==> src/rtl/imem_fetch_ctrl.sv <==
// Instruction-fetch sequencer and memory-port arbiter (fetch vs. program loader).
// Define IMEM_FETCH_PERF_EN to add the Fetch_Count / Flush_Count performance counters.
module imem_fetch_ctrl #(
    parameter int                ADDR_W    = 16,
    parameter int                DATA_W    = 16,
    parameter int                MEM_DEPTH = 64,
    parameter logic [ADDR_W-1:0] RESET_PC  = '0
) (
    input  logic              Clk,
    input  logic              Reset_n,
    input  logic              Run,
    input  logic              Redirect,
    input  logic [ADDR_W-1:0] Redirect_PC,
    output logic [DATA_W-1:0] Instr,
    output logic [ADDR_W-1:0] Instr_PC,
    output logic              Instr_Valid,
    input  logic              Instr_Ready,
    input  logic              Ld_Req,
    input  logic [ADDR_W-1:0] Ld_Addr,
    input  logic [DATA_W-1:0] Ld_Data,
    output logic              Ld_Ack,
    output logic [ADDR_W-1:0] Mem_Addr,
    output logic              Mem_Read,
    output logic              Mem_Write,
    output logic [DATA_W-1:0] Mem_Data_In,
    input  logic [DATA_W-1:0] Mem_Data_Out,
    output logic              Halted,
    output logic              Fault
`ifdef IMEM_FETCH_PERF_EN
    ,
    output logic [31:0]       Fetch_Count,
    output logic [15:0]       Flush_Count
`endif
);

    typedef enum logic [1:0] {S_IDLE, S_FETCH, S_LOAD, S_HALT} state_t;

    localparam logic [ADDR_W:0] DEPTH = (ADDR_W+1)'(MEM_DEPTH);

    state_t              state, state_nxt;
    logic [ADDR_W-1:0]   pc, pc_nxt;
    logic [DATA_W-1:0]   instr_nxt;
    logic [ADDR_W-1:0]   instr_pc_nxt;
    logic                valid_nxt, fault_nxt, ack_nxt;
    logic                pc_ok, ld_ok;

    assign pc_ok  = {1'b0, pc} < DEPTH;
    assign ld_ok  = {1'b0, Ld_Addr} < DEPTH;
    assign Halted = (state == S_HALT);

    always_ff @(posedge Clk or negedge Reset_n) begin
        if (!Reset_n) begin
            state       <= S_IDLE;
            pc          <= RESET_PC;
            Instr       <= '0;
            Instr_PC    <= '0;
            Instr_Valid <= 1'b0;
            Ld_Ack      <= 1'b0;
            Fault       <= 1'b0;
        end else begin
            state       <= state_nxt;
            pc          <= pc_nxt;
            Instr       <= instr_nxt;
            Instr_PC    <= instr_pc_nxt;
            Instr_Valid <= valid_nxt;
            Ld_Ack      <= ack_nxt;
            Fault       <= fault_nxt;
        end
    end

    always_comb begin
        state_nxt    = state;
        pc_nxt       = pc;
        instr_nxt    = Instr;
        instr_pc_nxt = Instr_PC;
        valid_nxt    = Instr_Valid;
        fault_nxt    = Fault;
        ack_nxt      = 1'b0;
        Mem_Addr     = pc;
        Mem_Read     = 1'b0;
        Mem_Write    = 1'b0;
        Mem_Data_In  = '0;

        // A consumed instruction retires unless a new issue overwrites it below.
        if (Instr_Valid && Instr_Ready)
            valid_nxt = 1'b0;

        case (state)
            S_IDLE: begin
                if (Ld_Req)   state_nxt = S_LOAD;
                else if (Run) state_nxt = S_FETCH;
            end
            S_FETCH: begin
                if (Redirect) begin
                    pc_nxt    = Redirect_PC;
                    valid_nxt = 1'b0;
                end else if ((!Instr_Valid || Instr_Ready) && Run) begin
                    if (pc_ok) begin
                        Mem_Read     = 1'b1;
                        instr_nxt    = Mem_Data_Out;
                        instr_pc_nxt = pc;
                        valid_nxt    = 1'b1;
                        pc_nxt       = pc + ADDR_W'(1);
                    end else begin
                        valid_nxt = 1'b0;
                        fault_nxt = 1'b1;
                        state_nxt = S_HALT;
                    end
                end else if (!Run && !Instr_Valid) begin
                    state_nxt = S_IDLE;
                end
            end
            S_LOAD: begin
                if (Ld_Req) begin
                    Mem_Addr    = Ld_Addr;
                    Mem_Data_In = Ld_Data;
                    Mem_Write   = ld_ok;
                    ack_nxt     = 1'b1;
                end else begin
                    state_nxt = S_IDLE;
                end
            end
            S_HALT: begin
                if (Ld_Req) begin
                    state_nxt = S_LOAD;
                end else if (!Run) begin
                    state_nxt = S_IDLE;
                    pc_nxt    = RESET_PC;
                end
            end
            default: state_nxt = S_IDLE;
        endcase
    end

`ifdef IMEM_FETCH_PERF_EN
    logic flush;
    assign flush = (state == S_FETCH) && Redirect && Instr_Valid;

    always_ff @(posedge Clk or negedge Reset_n) begin
        if (!Reset_n) begin
            Fetch_Count <= '0;
            Flush_Count <= '0;
        end else begin
            if (Mem_Read && (Fetch_Count != '1))
                Fetch_Count <= Fetch_Count + 32'd1;
            if (flush && (Flush_Count != '1))
                Flush_Count <= Flush_Count + 16'd1;
        end
    end
`endif

endmodule

==> config.mk <==
export PLATFORM = ihp-sg13g2
export DESIGN_NAME = imem_fetch_ctrl
export DESIGN_NICKNAME = d
export VERILOG_FILES = /design/src/rtl/imem_fetch_ctrl.sv
export SDC_FILE = /design/constraint.sdc
export NUM_CORES = 1
export LEC_CHECK = 0
export BUFFER_PORTS_ARGS = -buffer_cell sg13g2_buf_2
export CAP_MARGIN = 20
export CORE_MARGIN = 20
export CORE_UTILIZATION = 41
export DETAILED_ROUTE_END_ITERATION = 6
export PLACE_DENSITY_LB_ADDON = 0.05
export SKIP_LAST_GASP = 1
export SYNTH_ARGS = -nofsm -noshare
export SYNTH_HDL_FRONTEND = slang
export SYNTH_SLANG_ARGS = --single-unit
==> constraint.sdc <==
create_clock -name Clk -period 1.7 [get_ports Clk]
set_input_delay 0.34 -clock Clk [delete_from_list [all_inputs] [get_ports Clk]]
set_output_delay 0.34 -clock Clk [all_outputs]
set_load 0.02 [all_outputs]
# [Word level (Yosys, flattened, before mapping)]
# Index checks and enable logic that the tools add are counted.
[classes] add_sub_neg=1 magnitude_cmp=2 eq_ne=13 muxes=32 bitwise=2 n_reduce_logical=12
[ops] cell="$mux 16" n=9
[ops] cell="$lt 16x7->1 const B" n=2
[ops] cell="$pmux 16 s2" n=1
[ops] cell="$mux 2" n=9
[ops] cell="$ne 3x3->1 const B" n=6
[ops] cell="$add 16x1->16 const B" n=1
[ops] cell="$mux 1" n=12
[ops] cell="$ne 2x2->1 const B" n=4
[ops] cell="$pmux 2 s4" n=1
[ops] cell="$reduce_and 4->1" n=2
[ops] cell="$reduce_and 6->1" n=1
[ops] cell="$reduce_and 5->1" n=1
[ops] cell="$eq 2x2->1 const B" n=2
[ops] cell="$logic_and 1x1->1" n=3
[ops] cell="$eq 2x1->1 const B" n=1
[ops] cell="$logic_not 1->1" n=2
[ops] cell="$logic_not 2->1" n=1
[ops] cell="$not 1->1" n=2
[ops] cell="$reduce_bool 2->1" n=1
[ops] cell="$logic_or 1x1->1" n=1
[totals] reg_bits=53

# [Logic depth before layout (Yosys ltp)]
# Gate-level depths: netlist of the first run.
[depth] ltp_word=6 depth_mapped=8 mapped_depth_nobuf=5

# [Worst setup path after synthesis of the first run]
# OpenSTA, ideal clock, no wires.
[synth_path] kind="input port to output port" from="input port Ld_Req" to="output port Mem_Addr[0]" arrival_time_ns=1.071 required_time_ns=1.360 setup_slack_ns=0.289 cell_stages=5 n_path_buf=2 cell_sequence="nor2b_1 > and2_1 > buf_1 > buf_1 > mux2_1"
[synth_between] elab_chain_cells=2
[synth_rtl] item="start: declaration" line="18" text="input logic Ld_Req,"
[synth_rtl] item="$mux 16" line="114" text="if (Ld_Req) begin"
[synth_rtl] item="$mux 16" line="88" text="case (state)"
[synth_rtl] item="end: declaration" line="22" text="output logic [ADDR_W-1:0] Mem_Addr,"
# Every way passes these cells.

# [Final worst setup path of the first run]
[layout_path] from="register state[0]" to="output port Mem_Data_In[12]"
[layout_between] elab_chain_cells=2
[layout_rtl] item="start: declaration" line="40" text="state_t state, state_nxt;"
[layout_rtl] item="start signal: assignment" line="61" text="state <= state_nxt;"
[layout_rtl] item="$eq 2x2->1" line="88"
[layout_rtl] item="$mux 16" line="88"
[layout_rtl] item="end: declaration" line="25" text="output logic [DATA_W-1:0] Mem_Data_In,"
# Every way passes these cells.

==> results_dict.tcl, run 1 <==
set metrics [dict create \
    status "finished clean" \
    fin_crit_sh_pct 91.8 \
    r2r_cells 7 \
    path_buf_inv 4 \
    hp-class "reg2reg" \
    synth_area_per_cell_um2 18.4 \
    cts.sinks 53 \
    drc 0 \
    vias_per_cell 5.37 \
    min_path_cells 1 \
    cts_tree "done" \
    place.gp.congestion 0.582 \
    worstMarginPinSlew_ns 0.272 \
    netlist_area_um2 4770 \
    nWellTaps 0 \
    final_util_pct 57.4 \
    ios 140 \
    layout_commonest_cell "buf_2" \
    drtPass1Iterations 4 \
    tns_ns 0 \
    vdd_ir_drop_max_uv 8000 \
    worstPathMaxFanout 8 \
    mostFrequentLayoutCells "buf_2, dfrbpq_1, mux2_1" \
    path_cells "nor2b_1 -> and2_1 -> buf_4 -> buf_2 -> buf_1 -> and2_1 -> buf_2" \
    syn-num-nets 329 \
    reg2reg_slack_ns 0.24 \
    whs_endpoint "Instr_PC[11]$_DFFE_PN0P_" \
    wl_metal4_um 45 \
    drive_gt1_share_pct 36.4 \
    htree_levels 3 \
    grt_first_pass_wirelength_mm 17.6 \
    critPathArrivalTime_ns 1.22 \
    cp-end-kind "primary output" \
    core_um2 11000 \
    grt_overflow 0 \
    power.total_uw 3950 \
    clock_latency_ns 0.24 \
    syn2layout_area_growth_pct 32.0 \
    r2r_end "Instr_PC[0]$_DFFE_PN0P_" \
    wl_metal3_mm 5.21 \
    wl_metal2_mm 6.52 \
    total_leakage_power_uw 0.325 \
    drv_fanout 0 \
    worst-setup-path-type "reg2out" \
    clk_pin_slew_ns 0.05 \
    r2r-start "pc[10]$_DFFE_PN0P_" \
    period_minus_slack_ns 1.56 \
    start_kind "register" \
    hp-start "Instr_PC[11]$_DFFE_PN0P_" \
    insertedDiodeCount 0 \
    ys_seq_area_share_pct 54.4 \
    grt_max_degree 9 \
    setup_viol_count_final 0 \
    synthCells 259 \
    required_ns 1.36 \
    multiInputGateArea_um2 1990 \
    max_slew_margin_pct 89.2 \
    wirelength_mm 11.8 \
    clock_skew_ns 0.00621 \
    slowest_delay_ns 0.24 \
    dieHeight_um 148 \
    synth-warning-count 1 \
    cp_slowest_cell "dfrbpq_1" \
    seqCellArea_um2 2600 \
    dp_cells 415 \
    dr_total_vias 2300 \
    dp_hpwl_mm 9.75 \
    dieWidth_um 148 \
    maxCapViolations 0 \
    antenna_found_initial 0 \
    die-area_um2 21900 \
    ys_types 22 \
    slew_violations 0 \
    timing.fmax_ghz 0.640 \
    io_buffers 139 \
    postCtsHoldBufs 0 \
    hold_viol 0 \
    final_cells 428 \
    ys_ff_latch 53 \
    power_density_nw_per_um2 628 \
    grt_pass1_vias 2463 \
    fp-row-count 27 \
    initial_core_util_pct 43.5 \
    cpLargestDelayFamily "buffers and inverters" \
    grt_usage_pct 7.37 \
    drtAntennaViolNets 0 \
    cts_made_buffers 9 \
    dp_slack_ns 0.189 \
    root_buffer "buf_4" \
    fillCellCount 621 \
    clockBufferDepth 2 \
    drt_iter0_markers 111 \
    final_nets 497 \
    setup_slack_ns 0.139 \
    wl_per_cell_um 27.5 \
    rsz0062_at_grt "no" \
]
-- worst reg2reg max path, stage by stage (launching register included) --
cell      delay (ns)
dfrbpq_1        0.23
nor4_2          0.19
nand3_1         0.16
nor4_2          0.21
buf_1           0.14
buf_4           0.14
buf_1           0.10
mux2_1          0.17
-- layer usage --
layer   GRT usage, %  vias up  part of all wire [%]
Metal1             -     1280                     -
Metal3          11.4       17                    44
Metal5             0        -                     0
Metal4             0        0                  0.38
Metal2          19.0     1003                    55
-- cells by family after synthesis --
kind of cell / synth area share (%)
AOI/OAI and AO/OA: 9.84
buffers and inverters: 3.92
DFF: 54.4
muxes: 12.5
and+or+nand+nor: 19.3
-- cells in the mapped netlist --
library cell / instances / share of area (%)
o21ai_1: 30 / 5.7
nor2b_1: 14 / 2.7
buf_1: 9 / 1.4
mux2_1: 33 / 13
a21oi_1: 5 / 0.95
nand2_1: 24 / 3.7
and4_1: 3 / 0.91
and2_1: 21 / 4.0
nor4_1: 2 / 0.46
nand3_1: 3 / 0.57
a22oi_1: 14 / 3.2
nor4_2: 3 / 1.4
nand2b_1: 6 / 1.1
dfrbpq_1: 53 / 54
buf_8: 2 / 0.99
nor3_1: 5 / 0.95
buf_2: 3 / 0.57
inv_1: 6 / 0.68
or2_1: 2 / 0.38
nand4_1: 2 / 0.46
nor2_1: 18 / 2.7
buf_4: 1 / 0.30
-- through the flow --
stage	hold WS, ns	cell area (um^2)
floorplan	0.270	4770
global placement	0.264	6150
detailed placement	0.266	6150
CTS	0.270	6290
global route	0.267	6300
finish	0.275	6300
-- worst max-delay path by stage --
stage                               from              end  slack, ns  cells after the start
floorplan                         Ld_Req      Mem_Addr[0]       0.29                      5
global placement                  Ld_Req      Mem_Addr[4]       0.21                      6
detailed placement                Ld_Req  Mem_Data_In[12]       0.19                      8
CTS                   pc[11]$_DFFE_PN0P_         Mem_Read       0.06                      4
global route        state[0]$_DFFE_PN0P_  Mem_Data_In[12]       0.04                      7
finish              state[0]$_DFFE_PN0P_  Mem_Data_In[12]       0.14                      7
-- state kept, by name (all words and copies together), names as in the netlist --
name and count:
Instr 16, Instr_PC 16, pc 16, state 2, Fault 1, Instr_Valid 1
Ld_Ack 1
-- where the power goes --
group | switching [uW] | total, uW | internal [uW]
sequential | 198 | 2380 | 2190
combinational | 591 | 1110 | 514
clock | 263 | 464 | 201
-- area by class of cell --
type	count	area share (%)
clock buffers	9	2.07
clock inverters	3	0.259
inverters	6	0.518
multi-input cells	185	31.6
flip-flops and latches	53	41.2
repair buffers	172	24.4
-- what timing repair did --
item,in CTS,in global routing
setup endpoints to repair,0,1
setup buffers,0,1
gates resized for setup,0,0
No activity file was read; power rests on OpenSTA's default activity.
==> run 2, diff against run 1 <==
--- a/config.mk
+++ b/config.mk
@@ -10,6 +10,7 @@
 export CORE_MARGIN = 20
 export CORE_UTILIZATION = 41
 export DETAILED_ROUTE_END_ITERATION = 6
+export MAX_ROUTING_LAYER = Metal4
 export PLACE_DENSITY_LB_ADDON = 0.05
 export SKIP_LAST_GASP = 1
 export SYNTH_ARGS = -nofsm -noshare
==> run 2 against run 1 <==
Final area unchanged. Fmax about the same. Largest cell class unchanged. First-iteration DRC count grew 3.6%. Non-clock buffer count unchanged. Sequential power hardly changed. Count of clock-buffer cells in the layout unchanged. Critical path type unchanged.
==> results_dict.tcl, run 2 (synthesized netlist as in run 1, its figures left out) <==
set metrics [dict create \
    clock_skew_ns 0.00765 \
    crit_start "state[0]$_DFFE_PN0P_" \
    cp-endpoint "Mem_Data_In[12]" \
    power_switching_uw 1050 \
    worstMarginPinSlew_ns 0.266 \
    drive_gt1_share_pct 36.4 \
    p_comb_share_pct 27.9 \
    r2r_cells 6 \
    top_regs "Instr: 16 flops, Instr_PC: 16 flops, pc: 16 flops" \
    final_nets 497 \
    worst-setup-path-type "reg2out" \
    slowest_delay_ns 0.24 \
    grt_max_degree 9 \
    io_buffers 139 \
    grt_pass1_vias 2469 \
    antenna_found_initial 0 \
    critPathArrivalTime_ns 1.22 \
    max_slew_margin_pct 89.4 \
    path_buf_inv 4 \
    fin_crit_sh_pct 91.8 \
    cp_slowest_cell "dfrbpq_1" \
    core_um2 11000 \
    wl_per_cell_um 27.5 \
    clock_latency_ns 0.24 \
    drv_fanout 0 \
    insertedDiodeCount 0 \
    ios 140 \
    vdd_ir_drop_max_uv 8010 \
    dp_hpwl_mm 9.75 \
    clk_pin_slew_ns 0.05 \
    total_leakage_power_uw 0.325 \
    vias_per_cell 5.34 \
    required_ns 1.36 \
    drc 0 \
    timing.fmax_ghz 0.641 \
    slew_violations 0 \
    wirelength_mm 11.8 \
    cts.sinks 53 \
    fp-row-count 27 \
    grt_first_pass_wirelength_mm 17.6 \
    tns_ns 0 \
    cp-end-kind "primary output" \
    htree_levels 3 \
    root_buffer "buf_4" \
    hold_viol 0 \
    drtAntennaViolNets 0 \
    start_kind "register" \
    status "finished clean" \
    fillCellCount 621 \
    p_sw_share_pct 26.7 \
    drtPass1Iterations 4 \
    mostFrequentLayoutCells "buf_2, dfrbpq_1, mux2_1" \
    period_minus_slack_ns 1.56 \
    cts_made_buffers 9 \
    power_density_nw_per_um2 628 \
    grt_overflow 0 \
    grt_usage_pct 10.3 \
    layout_commonest_cell "buf_2" \
    path_depth 7 \
    r2r_end "pc[8]$_DFFE_PN0P_" \
    power.internal_uw 2900 \
    reg2reg_slack_ns 0.24 \
    initial_core_util_pct 43.5 \
    r2r-start "state[0]$_DFFE_PN0P_" \
    dr_total_vias 2286 \
    syn2layout_area_growth_pct 32.0 \
    cts_tree "done" \
    clockBufferDepth 2 \
    fin_hold_ws_ns 0.275 \
    worstPathMaxFanout 8 \
    cpLargestDelayFamily "buffers and inverters" \
    die-area_um2 21900 \
    hp-class "reg2reg" \
    clkPwrFrac_pct 11.8 \
    maxCapViolations 0 \
    dieWidth_um 148 \
    drt_iter0_markers 115 \
    nWellTaps 0 \
    rsz0062_at_grt "no" \
    path_cells "nor2b_1 -> and2_1 -> buf_4 -> buf_2 -> buf_1 -> and2_1 -> buf_2" \
    dieHeight_um 148 \
    seq_power_share_pct 60.3 \
    setup_viol_count_final 0 \
    place.gp.congestion 0.729 \
]
==> run 2: cell counts in the layout (fill, tap and decap cells not counted) <==
Identical to the previous run, type by type.
==> run 2: metal layers <==
layer | GRT usage [%] | up-vias | wire length [um]
Metal1 | - | 1280 | -
Metal2 | 19.2 | 988 | 6550
Metal3 | 11.3 | 18 | 5180
Metal4 | 0 | 0 | 55
Metal5 | - | - | 0
==> run 2: layout make-up <==
class	instances	area, um^2	share of cell area [%]
Clock inverter	3	16.3	0.259
Multi-Input combinational cell	185	1990	31.6
Sequential cell	53	2600	41.2
Timing Repair Buffer	172	1530	24.4
Clock buffer	9	131	2.07
Inverter	6	32.7	0.518
==> run 2: worst register-to-register path: cells and delay by family, from the launching register on <==
| kind | cells | stage delay (ns) |
|---|---|---|
| AO/OA/AOI/OAI | 2 | 0.21 |
| buffers and inverters | 1 | 0.16 |
| flip-flops | 1 | 0.26 |
| AND/OR/NAND/NOR | 3 | 0.70 |
==> run 2: through the flow <==
stage | cell area [um^2] | setup WS (ns) | instances | power [uW] | utilization (%)
2_1_floorplan | 4770 | 0.289 | 259 | 3020 | -
3_3_place_gp | 6150 | 0.207 | 415 | 3520 | 56.0
3_5_place_dp | 6150 | 0.189 | 415 | 3530 | 56.0
4_1_cts | 6290 | 0.0610 | 427 | 4000 | 57.3
5_1_grt | 6300 | 0.0396 | 428 | 4150 | 57.4
6_report | 6300 | 0.140 | 428 | 3960 | 57.4
==> run 2: worst min-delay path by stage <==
| stage | startpoint | endpoint | cells past startpoint |
|---|---|---|---|
| floorplan | pc[15]$_DFFE_PN0P_ | pc[15]$_DFFE_PN0P_ | 2 |
| global placement | Instr_PC[10]$_DFFE_PN0P_ | Instr_PC[10]$_DFFE_PN0P_ | 1 |
| detailed placement | Instr_PC[11]$_DFFE_PN0P_ | Instr_PC[11]$_DFFE_PN0P_ | 1 |
| CTS | Redirect_PC[15] | pc[15]$_DFFE_PN0P_ | 3 |
| global route | Mem_Data_Out[15] | Instr[15]$_DFFE_PN0P_ | 2 |
| finish | Instr_PC[11]$_DFFE_PN0P_ | Instr_PC[11]$_DFFE_PN0P_ | 1 |
==> run 2: what timing repair did <==
item,in CTS,in global routing
resized for setup,0,0
endpoints found under the setup margin,0,1
hold buffers,0,0
hold endpoints to repair,0,0
setup buffers,0,1
==> run 2: power groups by stage <==
stage	Combinational, uW	Sequential, uW	Clock, uW
floorplan	546	2470	0
global placement	1110	2400	0
detailed placement	1120	2410	0
CTS	1130	2390	482
global route	1210	2420	525
finish	1100	2380	468
